### src/rtl/bsg_clk_gen_pearl_tag_tx.sv
// bsg_tag serial transmitter: parallel packet in, START/LEN/DNR/ID/PAYLOAD bits out one per cycle, LSB first.
// Optional inter-packet GAP state enabled by defining BSG_CLK_GEN_PEARL_TAG_TX_GAP_EN.
module bsg_clk_gen_pearl_tag_tx #(
  parameter int els_p               = 16,
  parameter int lg_width_p          = 4,
  parameter int max_payload_width_p = 10,
  parameter int gap_p               = 4,
  localparam int id_w = (els_p > 1) ? $clog2(els_p) : 1
) (
  input  logic                           clk_i,
  input  logic                           reset_i,
  input  logic                           v_i,
  output logic                           ready_o,
  input  logic [id_w-1:0]                node_id_i,
  input  logic                           data_not_reset_i,
  input  logic [lg_width_p-1:0]          len_i,
  input  logic [max_payload_width_p-1:0] payload_i,
  output logic                           tag_data_o,
  output logic                           tag_en_o
);

  localparam int field_max_a = (lg_width_p > id_w) ? lg_width_p : id_w;
  localparam int field_max   = (field_max_a > max_payload_width_p) ? field_max_a : max_payload_width_p;
`ifdef BSG_CLK_GEN_PEARL_TAG_TX_GAP_EN
  localparam int cnt_max = (field_max > gap_p) ? field_max : gap_p;
`else
  localparam int cnt_max = field_max;
`endif
  localparam int cnt_w = $clog2(cnt_max + 1);
  localparam int pkt_w = 2 + lg_width_p + id_w + max_payload_width_p;
  localparam logic [lg_width_p-1:0] max_len = lg_width_p'(max_payload_width_p);

`ifdef BSG_CLK_GEN_PEARL_TAG_TX_GAP_EN
  typedef enum logic [2:0] {IDLE, START, LEN, DNR, ID, PAYLOAD, GAP} state_e;
`else
  typedef enum logic [2:0] {IDLE, START, LEN, DNR, ID, PAYLOAD} state_e;
  logic unused_gap;
  assign unused_gap = (gap_p != 0);
`endif

  state_e                  state_r, state_n, done_state;
  logic [cnt_w-1:0]        cnt_r, cnt_n, done_cnt;
  logic [pkt_w-1:0]        sr_r, sr_n;
  logic [lg_width_p-1:0]   len_r, len_n, len_c;
  logic                    last, active;

  assign ready_o = (state_r == IDLE) & ~reset_i;
  assign len_c   = (len_i > max_len) ? max_len : len_i;
  assign last    = (cnt_r == cnt_w'(1));

  always_comb begin
    active = (state_r != IDLE);
`ifdef BSG_CLK_GEN_PEARL_TAG_TX_GAP_EN
    if (state_r == GAP) active = 1'b0;
`endif
  end

  // Where the FSM goes once the final bit of a packet has been driven.
  always_comb begin
    done_state = IDLE;
    done_cnt   = '0;
`ifdef BSG_CLK_GEN_PEARL_TAG_TX_GAP_EN
    if (gap_p > 0) begin
      done_state = GAP;
      done_cnt   = cnt_w'(gap_p);
    end
`endif
  end

  always_comb begin
    state_n = state_r;
    cnt_n   = cnt_r;
    sr_n    = active ? (sr_r >> 1) : sr_r;
    len_n   = len_r;
    case (state_r)
      IDLE: begin
        if (v_i & ready_o) begin
          sr_n    = {payload_i, node_id_i, data_not_reset_i, len_c, 1'b1};
          len_n   = len_c;
          state_n = START;
        end
      end
      START: begin
        cnt_n   = cnt_w'(lg_width_p);
        state_n = LEN;
      end
      LEN: begin
        cnt_n = cnt_r - 1'b1;
        if (last) state_n = DNR;
      end
      DNR: begin
        cnt_n   = cnt_w'(id_w);
        state_n = ID;
      end
      ID: begin
        cnt_n = cnt_r - 1'b1;
        if (last) begin
          if (len_r == '0) begin
            state_n = done_state;
            cnt_n   = done_cnt;
          end else begin
            state_n = PAYLOAD;
            cnt_n   = cnt_w'(len_r);
          end
        end
      end
      PAYLOAD: begin
        cnt_n = cnt_r - 1'b1;
        if (last) begin
          state_n = done_state;
          cnt_n   = done_cnt;
        end
      end
`ifdef BSG_CLK_GEN_PEARL_TAG_TX_GAP_EN
      GAP: begin
        cnt_n = cnt_r - 1'b1;
        if (last) state_n = IDLE;
      end
`endif
      default: state_n = IDLE;
    endcase
  end

  // Outputs are registered from the current state, so they trail the FSM by one cycle.
  always_ff @(posedge clk_i) begin
    if (reset_i) begin
      state_r    <= IDLE;
      cnt_r      <= '0;
      sr_r       <= '0;
      len_r      <= '0;
      tag_data_o <= 1'b0;
      tag_en_o   <= 1'b0;
    end else begin
      state_r    <= state_n;
      cnt_r      <= cnt_n;
      sr_r       <= sr_n;
      len_r      <= len_n;
      tag_data_o <= active & sr_r[0];
      tag_en_o   <= active;
    end
  end

endmodule

### config.mk
export PLATFORM = asap7
export DESIGN_NAME = bsg_clk_gen_pearl_tag_tx
export DESIGN_NICKNAME = d
export VERILOG_FILES = /design/src/rtl/bsg_clk_gen_pearl_tag_tx.sv
export SDC_FILE = /design/constraint.sdc
export NUM_CORES = 1
export LEC_CHECK = 0
export BUFFER_PORTS_ARGS = -buffer_cell BUFx2_ASAP7_75t_R
export CORE_MARGIN = 1.2
export CORE_UTILIZATION = 45
export CORNER = WC
export DETAILED_ROUTE_END_ITERATION = 8
export HOLD_SLACK_MARGIN = 15.0
export PLACE_DENSITY = 0.77
export SLEW_MARGIN = 20
export SYNTH_ARGS = -nofsm -noshare
export SYNTH_HDL_FRONTEND = slang
export SYNTH_SLANG_ARGS = --single-unit
### constraint.sdc
# times in ps, capacitances in fF
create_clock -name clk_i -period 570 [get_ports clk_i]
set_input_delay 57 -clock clk_i [delete_from_list [all_inputs] [get_ports clk_i]]
set_output_delay 57 -clock clk_i [all_outputs]
set_load 2 [all_outputs]
# Yosys cells after proc, flatten, opt, wreduce, memory -nomap -nowiden
# Cells that the tools add are included.
# totals
latch_bits	0
mem_bits_ro	0
ramBits	0
output_inout_bits	3
input_bits	22
reg_bits	33
n_memories	0
elab_cells	43
# op_classes
shift	0
n_eq_ne	10
n_addsub	1
mul	0
magnitude_cmp	1
reduce_logical	7
n_div	0
bitwise	4
n_mux	14
# op_table
operator	count
$mux 20	3
$pmux 3 s6	1
$mux 4	4
$pmux 4 s4	1
$mux 3	5
$eq 3x2->1 const B	2
$eq 3x3->1 const B	2
$ne 2x2->1 const B	3
$eq 4x1->1 const B	1
$gt 4x4->1 const B	1
$logic_not 4->1	1
$reduce_and 4->1	1
$reduce_bool 4->1	1
$sub 4x1->4 const B	1
$and 1x1->1	3
$eq 3x1->1 const B	1
$logic_not 3->1	1
$reduce_bool 3->1	1
$ne 2x1->1 const B	1
$reduce_and 2->1	1
$reduce_or 2->1	1
$not 1->1	1

# Longest topological paths before layout
# Gate-level depths: netlist of run 1.
# logic_depth
depth_word	5
mapped_depth	7
mapped_depth_nobuf	5

# Least setup slack after synthesis of run 1
# No wires, ideal clock.
# synth_timing
path_type	flip-flop to flip-flop
start	register cnt_r[0]
end	register cnt_r[3]
path_slack_ps	215.4
n_path_buf	1
stages_incl_launch_ff	7
t_arrival_ps	327.3
period_less_slack_ps	354.6
setup_time_ps	27.3
required_time_ps	542.7
path_cell_list	DFFHQNx1 INVx3 AND4x2 AND4x1 AO32x1 AO32x1 BUFx3
# synth_between
elab_chain_cells	3
word_cells_on_any_way	5
classes_between	1 x add/sub; 1 x eq/ne; 3 x mux
# synth_lines
item	line	text
start: declaration	42	logic [cnt_w-1:0] cnt_r, cnt_n, done_cnt;
start signal: assignment	135	cnt_r <= cnt_n;
$sub 4x1->4 / $eq 4x1->1 (equally long branches)	n/a	
$mux 4, on equally long branches	97, 109	
$pmux 4 s4 (*)	75	case (state_r)
# Mark *: on every way between the ends. The rest lies on a longest branch, timed or not.
# A chain may end at the register's enable or synchronous reset.

# Final worst setup path of run 1
# layout_timing
start	register state_r[1]
end	output port ready_o
# layout_between
elab_chain_cells	2
# layout_lines
item	line	text
start: declaration	41	state_e state_r, state_n, done_state;
start signal: assignment	134	state_r <= state_n;
$logic_not 3->1	47	assign ready_o = (state_r == IDLE) & ~reset_i;
$and 1x1->1	47	
end: declaration	13	output logic ready_o,
# No other way between the ends.

==> impl_metrics.json, run 1 <==
{
  "crit_chain": "AND3x1, AND2x4, BUFx2",
  "fin_crit_sh_pct": 76.91,
  "routedLengthm2_um": 154,
  "p_per_area_nw_per_um2": 10070,
  "totalWireLength_um": 423,
  "setup_viol": 0,
  "synthTopCellsByArea": "DFFHQNx1 37%, AOI211x1 12%, OA211x2 11%",
  "place_area_um2": 27.73,
  "crit_path_end_kind": "output pin",
  "synth_area_leader_cell": "DFFHQNx1",
  "cts_setup_buffers": 0,
  "max_cap_viol_count": 0,
  "tritoncts": "done",
  "grt_overflow": 0,
  "cp-start-kind": "flip-flop",
  "synth.avg_cell_area_um2": 0.1378,
  "hold_viol_final": 0,
  "fp-row-count": 27,
  "fmax_mhz": 2281,
  "cts_inserted_buffers": 5,
  "setup_tns_ps": 0,
  "drc": 0,
  "grt_first_pass_wirelength_um": 723,
  "wl_m4_um": 42,
  "initial_core_util_pct": 47.51,
  "numPortBuffers": 24,
  "synth.yosys.warnings": 1,
  "crit_type": "flip-flop to output pin",
  "synth.net_count": 212,
  "m3_length_um": 217,
  "antenna_cells": 0,
  "syn_to_final_growth_pct": 8.963,
  "power_mw": 0.2872,
  "hpwl_um": 308.6,
  "routedWlPerCell_um": 1.633,
  "status": "finished, final reports clean",
  "path_clk_slew_ps": 49,
  "core_um2": 55.11,
  "synthesis.area_um2": 26.19,
  "place_inst": 251,
  "clkPwrFrac_pct": 12.5,
  "final_util_pct": 51.77,
  "critPathRequiredTime_ps": 513,
  "die_height_um": 10.03,
  "first_global_vias": 1687,
  "skew_ps": 7.193,
  "grt_usage_pct": 5.486,
  "drt-initial-drc-count": 56,
  "ios": 25,
  "hold_ws_ps": 23.80,
  "swShare_pct": 35.08,
  "clk_latency_ps": 76,
  "combPwrFrac_pct": 47.7,
  "intPower_mw": 0.1862,
  "yosys.area.top_type_share_pct": 36.75,
  "hold_class": "input pin to flip-flop",
  "via_per_inst": 6.656,
  "cts_max_path_buffers": 2,
  "fillers": 286,
  "worstPathMaxFanout": 18,
  "cpPeakStageDelay_ps": 122,
  "firstDrtPassIters": 4,
  "vdd_drop_max_mv": 1.976,
  "synth_ff_type": "DFFHQNx1",
  "synth_cells": 190,
  "ctsHoldBuffers": 0,
  "arrival_ps": 381,
  "yosysUniqueCellTypes": 29,
  "ant_nets": 0,
  "vias": 1724,
  "slew_headroom_pct": 36.11,
  "die_x_um": 10.03,
  "net-switching-power_mw": 0.1008,
  "seqPwrFrac_pct": 39.8,
  "async_flop_share_pct": 0,
  "post_cts_resized": 0,
  "fin_ws_ps": 131.6,
  "slowest_stage": "AND3x1",
  "tightestPinTransition_ps": 204.4,
  "pre_cts_ws_ps": 186.1,
  "finalNonFillerCells": 259,
  "design_area_um2": 28.53,
  "p_leak_nw": 291.1,
  "grt_max_degree": 28,
  "synth_seq_cells": 33,
  "cts_max_level": 2,
  "drive_gt1_share_pct": 39.51,
  "synth-seq-area-share_pct": 36.75,
  "place_congestion": 0.5089,
  "cts.sinks": 33,
  "ctsRootBufferMaster": "BUFx2",
  "dieArea_um2": 100.6,
  "final_nets": 226,
  "slew_viol_final": 0,
  "rsz0062_at_grt": "false",
  "period_needed_ps": 438.4
}
## sequential cells by signal, summed over array words and instances (netlist names)
register / count
state_r: 3
tag_data_o: 1
len_r: 4
cnt_r: 4
sr_r: 20
tag_en_o: 1
## area by class of cell
type                            instances  area (um^2)  area share, %
Multi-Input combinational cell        117        13.52          47.37
Sequential cell                        33        9.623          33.73
Timing Repair Buffer                   31        2.260          7.920
Tap cell                               54        1.575          5.519
Clock buffer                            8       0.8019          2.810
Inverter                               16       0.7582          2.657
## cells in the mapped netlist (all sizes together), types with 4 or more instances
| cell type | n |
|---|---|
| AND3 | 6 |
| INV | 16 |
| OA21 | 4 |
| NAND2 | 21 |
| AO21 | 9 |
| OR3 | 4 |
| OAI21 | 7 |
| DFFHQN | 33 |
| OA211 | 24 |
| AOI211 | 18 |
| BUF | 24 |
| AND4 | 4 |
| AND2 | 5 |
## metal layers
metal | track usage [%] | share of wire, %
M7 | 0 | 0
M3 | 11.05 | 51
M6 | 0 | 0
M5 | 1.643 | 2.1
M2 | 11.21 | 36
M4 | 2.800 | 9.9
## path summary, 6_finish.rpt
| path | start | to | slack (ps) | cells after the start |
|---|---|---|---|---|
| worst max-delay path | state_r[1] | ready_o | 132 | 3 |
| worst max register to register | state_r[1] | sr_r[12] | 176 | 5 |
| worst min register to register | sr_r[11] | sr_r[10] | 77 | 1 |
| worst min-delay path | payload_i[9] | sr_r[19] | 24 | 2 |
## cell families (layout without fill, tap and decap cells)
family	count (synthesis)	after routing	synth area share (%)
AO/OA/AOI/OAI	70	70	34.35
AND/OR/NAND/NOR	45	45	16.04
buffers and inverters	40	55	11.64
flip-flops	33	33	36.75
XOR/XNOR	2	2	1.225
## power by group through the flow
| stage | combinational (mW) | clock [mW] | sequential (mW) |
|---|---|---|---|
| global route | 0.145 | 0.0379 | 0.116 |
| floorplan | 0.141 | 0 | 0.116 |
| global placement | 0.136 | 0 | 0.117 |
| CTS | 0.138 | 0.0363 | 0.114 |
| detailed placement | 0.137 | 0 | 0.117 |
| finish | 0.137 | 0.0359 | 0.114 |
## layout by cell type (no fill, tap or decap), drive strengths merged
cell,count
DFFHQN,33
OA21,4
AO221,3
AND2,5
NOR2,2
AOI211,18
NAND2,21
AND3,6
BUF,39
OR3,4
AOI21,2
XOR2,2
OR2,1
OA211,24
OAI21,7
OR5,1
AO32,3
AO21,9
INV,16
AND4,4
AND5,1
## worst max-delay path, delay by kind of cell (launching register included)
| family | cells | cell delay (ps) |
|---|---|---|
| AND/OR/NAND/NOR | 2 | 182 |
| flip-flops | 1 | 88 |
| buffers and inverters | 1 | 32 |
No activity file was read; power rests on OpenSTA's default activity.
==> inputs of run 2 (changes only) <==
--- a/config.mk
+++ b/config.mk
@@ -5,13 +5,14 @@
 export SDC_FILE = /design/constraint.sdc
 export NUM_CORES = 1
 export LEC_CHECK = 0
+export ABC_AREA = 1
 export BUFFER_PORTS_ARGS = -buffer_cell BUFx2_ASAP7_75t_R
 export CORE_MARGIN = 1.2
 export CORE_UTILIZATION = 45
 export CORNER = WC
 export DETAILED_ROUTE_END_ITERATION = 8
 export HOLD_SLACK_MARGIN = 15.0
-export PLACE_DENSITY = 0.77
+export PLACE_DENSITY = 0.79
 export SLEW_MARGIN = 20
 export SYNTH_ARGS = -nofsm -noshare
 export SYNTH_HDL_FRONTEND = slang
==> constraint.sdc (replaced) <==
# times in ps, capacitances in fF
create_clock -name clk_i -period 380 [get_ports clk_i]
set_input_delay 38 -clock clk_i [delete_from_list [all_inputs] [get_ports clk_i]]
set_output_delay 38 -clock clk_i [all_outputs]
set_load 2 [all_outputs]
==> impl_metrics.json, run 2 <==
{
  "cpPeakStageDelay_ps": 107,
  "holdPathStages": 5,
  "die_x_um": 10.29,
  "synth_area_leader_cell": "DFFHQNx1",
  "synthAdderAreaFrac_pct": 0,
  "setup_viol": 0,
  "synth-seq-area-share_pct": 34.32,
  "crit_top_cell": "NAND2x1",
  "slew_viol_final": 0,
  "intPower_mw": 0.1967,
  "synth_compound_area_share_pct": 28.71,
  "cts_max_level": 2,
  "synth_seq_cells": 33,
  "synth.avg_cell_area_um2": 0.1298,
  "core_um2": 59.19,
  "initial_core_util_pct": 47.36,
  "reg_top3": "sr_r: 20 flops, cnt_r: 4 flops, len_r: 4 flops",
  "via_per_inst": 5.814,
  "synthSimpleGateAreaFrac_pct": 26.94,
  "ctsRootBufferMaster": "BUFx2",
  "dieArea_um2": 105.9,
  "synth_cells": 216,
  "hpwl_um": 319.3,
  "max_cap_viol_count": 0,
  "arrival_ps": 413,
  "crit_path_end_kind": "flip-flop",
  "numPortBuffers": 24,
  "cp-start-kind": "flip-flop",
  "syn_to_final_growth_pct": 20.54,
  "grt_usage_pct": 5.672,
  "totalWireLength_um": 475,
  "hold_viol_final": 0,
  "cts_max_path_buffers": 2,
  "synthTopCellsByArea": "DFFHQNx1 34%, AOI21x1 19%, NOR2x1 7.5%",
  "net-switching-power_mw": 0.1436,
  "hold_class": "input pin to flip-flop",
  "combPwrFrac_pct": 50.4,
  "vias": 1942,
  "cp_num_cells": 6,
  "layout_common_cells": "68 x BUFx2, 45 x AOI21x1, 33 x DFFHQNx1",
  "first_global_vias": 1905,
  "fmax_mhz": 2759,
  "synth_comb_area_leader": "compound AO/OA/AOI/OAI gates",
  "path_clk_slew_ps": 48,
  "synth.yosys.warnings": 1,
  "drive_gt1_share_pct": 39.21,
  "swShare_pct": 42.15,
  "firstDrtPassIters": 2,
  "antenna_cells": 0,
  "die_height_um": 10.29,
  "cts.sinks": 33,
  "p_leak_nw": 384.6,
  "status": "finished, final reports clean",
  "worstPathMaxFanout": 6,
  "grt_first_pass_wirelength_um": 810,
  "slowest_stage": "DFFHQNx1",
  "mostFrequentLayoutCell": "BUFx2",
  "synth_ff_type": "DFFHQNx1",
  "crit_chain": "BUFx2, NAND2x1, OAI21x1, NAND2x1, NAND3x1, AOI21x1",
  "routedWlPerCell_um": 1.422,
  "hold_ws_ps": 20.67,
  "grt_max_degree": 32,
  "fillers": 310,
  "synth_commonest_cells": "45 x AOI21x1, 33 x DFFHQNx1, 24 x NOR2x1",
  "skew_ps": 7.594,
  "p_per_area_nw_per_um2": 10080,
  "yosys.area.top_type_share_pct": 34.32,
  "crit_type": "flip-flop to flip-flop",
  "register_area_um2": 9.623,
  "tightestPinTransition_ps": 233.4,
  "worst-path-buf-inv": 1,
  "place_inst": 290,
  "crit_family": "flip-flops",
  "seqPwrFrac_pct": 36.5,
  "clkPwrFrac_pct": 13.2,
  "final_nets": 299,
  "ios": 25,
  "multi_input_area_um2": 15.76,
  "tritoncts": "done",
  "fin_crit_sh_pct": 95.38,
  "cts_inserted_buffers": 5,
  "vdd_drop_max_mv": 4.253,
  "setup_tns_ps": 0,
  "yosysMostFrequentCell": "AOI21x1",
  "drt-initial-drc-count": 10,
  "synth_xor_area_share_pct": 0.5720,
  "drc": 0,
  "place_congestion": 0.5116,
  "top_register": "sr_r",
  "yosysUniqueCellTypes": 23,
  "period_needed_ps": 362.5,
  "grt_overflow": 0,
  "synthesis.area_um2": 28.04,
  "finalNonFillerCells": 334,
  "ant_nets": 0,
  "synth.net_count": 238,
  "slew_headroom_pct": 27.07,
  "largest_reg_flops": 20,
  "r2r_cells": 6,
  "final_util_pct": 57.09,
  "fp-row-count": 28,
  "clk_latency_ps": 79,
  "async_flop_share_pct": 0,
  "critPathRequiredTime_ps": 431
}
## run 2: cells by family (layout without fill, tap and decap cells)
family	Yosys count	in the layout
buf+inv	35	97
simple gates	77	77
xor+xnor	1	1
flops	33	33
compound gates	70	70
## run 2: power by group through the flow
| stage | Clock, mW | Sequential [mW] | Combinational, mW |
|---|---|---|---|
| 2_1_floorplan | 0 | 0.126 | 0.160 |
| 3_3_place_gp | 0 | 0.128 | 0.159 |
| 3_5_place_dp | 0 | 0.128 | 0.160 |
| 4_1_cts | 0.0454 | 0.124 | 0.164 |
| 5_1_grt | 0.0479 | 0.126 | 0.181 |
| 6_report | 0.0448 | 0.124 | 0.172 |
## run 2: path summary, 6_finish.rpt
| path | startpoint | end | slack, ps |
|---|---|---|---|
| setup reg to reg | state_r[2] | state_r[0] | 18 |
| setup / recovery | state_r[2] | state_r[0] | 18 |
| hold / removal | len_i[1] | sr_r[2] | 21 |
| hold reg to reg | sr_r[1] | sr_r[0] | 69 |
## run 2: repair_timing
action                                  4_1_cts  5_1_grt
setup buffers                                 0        3
hold endpoints to repair                     18        2
endpoints found under the setup margin        0        9
gates resized for setup                       0        3
hold buffers                                 30        2
## run 2: stage by stage
stage          setup WS (ps)  area (um^2)  power [mW]
6_report               17.54        33.80      0.3406
2_1_floorplan          46.77        28.04      0.2861
3_5_place_dp           20.41        30.43      0.2878
3_3_place_gp           24.04        30.43      0.2868
4_1_cts                2.915        33.24      0.3341
5_1_grt               -1.253        33.80      0.3543
## run 2: per-layer routing
layer	track usage, %	up-vias	part of all wire (%)	wire (um)
M1	-	818	-	-
M2	11.99	1006	39	184
M3	10.87	96	48	230
M4	2.530	22	8.2	39
M5	2.274	0	4.4	21
M6	0	0	0	0
M7	0	-	0	0
## run 2: cell type report
type,instances,share of cell area (%)
multi-input cells,148,46.64
flip-flops and latches,33,28.47
repair buffers,67,15.06
well taps,56,4.832
inverters,22,3.149
clock buffers,7,1.639
clock inverters,1,0.2157
## run 2: worst register-to-register path: stages (launching register included)
cell and delay, ps:
DFFHQNx1 107, BUFx2 56, NAND2x1 40, OAI21x1 46
NAND2x1 46, NAND3x1 21, AOI21x1 21
==> inputs of run 3 (changes only) <==
==> constraint.sdc (replaced) <==
# times in ps, capacitances in fF
create_clock -name clk_i -period 305 [get_ports clk_i]
set_input_delay 30.5 -clock clk_i [delete_from_list [all_inputs] [get_ports clk_i]]
set_output_delay 30.5 -clock clk_i [all_outputs]
set_load 2 [all_outputs]
==> impl_metrics.json, run 3 (synthesized netlist as in run 2, its figures left out) <==
{
  "slew_viol_final": 0,
  "finalNonFillerCells": 358,
  "cpPeakStageDelay_ps": 111,
  "layout_common_cells": "84 x BUFx2, 45 x AOI21x1, 33 x DFFHQNx1",
  "hold_viol_final": 0,
  "worst-path-buf-inv": 3,
  "hpwl_um": 345.8,
  "pre_cts_ws_ps": -15.36,
  "skew_ps": 7.821,
  "slowest_stage": "DFFHQNx1",
  "fin_crit_sh_pct": 116.7,
  "grt_overflow": 0,
  "mostFrequentLayoutCell": "BUFx2",
  "slew_headroom_pct": 75.97,
  "grt_usage_pct": 6.183,
  "fin_ws_ps": -51.02,
  "place_inst": 309,
  "ctsRootBufferMaster": "BUFx2",
  "die_height_um": 10.29,
  "rsz0062_at_grt": "true",
  "dieArea_um2": 105.9,
  "numPortBuffers": 24,
  "tritoncts": "done",
  "wl_m4_um": 30,
  "status": "finished, violations left",
  "cts.sinks": 33,
  "grt_first_pass_wirelength_um": 870,
  "syn_to_final_growth_pct": 30.47,
  "m3_length_um": 253,
  "clk_latency_ps": 76,
  "hold_class": "input pin to flip-flop",
  "worstPathMaxFanout": 15,
  "firstDrtPassIters": 3,
  "ios": 25,
  "die_x_um": 10.29,
  "place_area_um2": 32.11,
  "cts_max_level": 2,
  "path_clk_slew_ps": 48,
  "drive_gt1_share_pct": 46.03,
  "grt_max_degree": 19,
  "cp-start-kind": "flip-flop",
  "crit_type": "flip-flop to flip-flop",
  "routedLengthm2_um": 192,
  "max_cap_viol_count": 0,
  "violations": "setup timing",
  "largest_reg_flops": 20,
  "tightestPinTransition_ps": 76.89,
  "crit_chain": "INVx6, NOR2x2, BUFx2, OAI21x1, BUFx6f, OR2x2, AOI21x1",
  "setup_viol": 33,
  "fillers": 291,
  "cts_inserted_buffers": 5,
  "cts_max_path_buffers": 2,
  "ant_nets": 0,
  "core_um2": 59.19,
  "vdd_drop_max_mv": 4.567,
  "design_area_um2": 36.58,
  "drc": 0,
  "period_needed_ps": 356.0,
  "crit_family": "flip-flops",
  "top_register": "sr_r",
  "fmax_mhz": 2809,
  "p_per_area_nw_per_um2": 13120,
  "fp-row-count": 28,
  "crit_path_end_kind": "flip-flop",
  "first_global_vias": 2121,
  "via_per_inst": 5.832,
  "place_congestion": 0.5059,
  "totalWireLength_um": 509,
  "routedWlPerCell_um": 1.422,
  "drt-initial-drc-count": 22,
  "arrival_ps": 408,
  "p_leak_nw": 439.2,
  "vias": 2088,
  "hold_ws_ps": 19.70,
  "initial_core_util_pct": 47.36,
  "final_nets": 324,
  "setup_tns_ps": -1166,
  "antenna_cells": 0,
  "reg_top3": "sr_r: 20 flops, cnt_r: 4 flops, len_r: 4 flops",
  "critPathRequiredTime_ps": 357
}
[run 3: final timing paths]
kind | startpoint | slack (ps) | to | cells after the start
max | state_r[2] | -51 | sr_r[10] | 7
min | len_i[0] | 20 | len_r[0] | 5
max reg2reg | state_r[2] | -51 | sr_r[10] | 7
min reg2reg | sr_r[1] | 75 | sr_r[0] | 1
[run 3: worst reg2reg max path, stage delays in order (launching register included)]
cell and delay [ps]:
DFFHQNx1 111, INVx6 21, NOR2x2 24, BUFx2 45
OAI21x1 31, BUFx6f 41, OR2x2 41, AOI21x1 18
[run 3: final cells by class]
cell class                      count  area, um^2  area share (%)
Multi-Input combinational cell    148       16.13           44.08
Sequential cell                    33       9.623           26.31
Timing Repair Buffer               92       7.494           20.49
Tap cell                           56       1.633           4.464
Inverter                           22       1.152           3.149
Clock buffer                        7      0.5540           1.515
[run 3: report_power, final]
part	total [mW]	switching (mW)	internal [mW]
Sequential	0.152	0.0138	0.138
Combinational	0.275	0.148	0.127
Clock	0.0521	0.0319	0.0202
[run 3: per-layer routing]
layer	up-vias	track usage [%]	share of wire, %
M1	866	-	-
M2	1109	12.18	38
M3	84	12.85	50
M4	29	2.009	5.9
M5	0	2.968	6.3
M6	0	0	0
M7	-	0	0
[run 3: what timing repair did]
action / in CTS / in global routing
hold buffers: 33 / 0
pin swaps: 7 / 6
endpoints found under the setup margin: 29 / 32
setup buffers: 7 / 3
resized for setup: 14 / 7
endpoints found under the hold margin: 28 / 0
[run 3: per-stage QoR]
| stage | total power, mW | utilization [%] |
|---|---|---|
| 2_1_floorplan | 0.3582 | - |
| 3_3_place_gp | 0.3876 | 54.24 |
| 3_5_place_dp | 0.3890 | 54.24 |
| 4_1_cts | 0.4691 | 61.08 |
| 5_1_grt | 0.4994 | 61.80 |
| 6_report | 0.4799 | 61.80 |
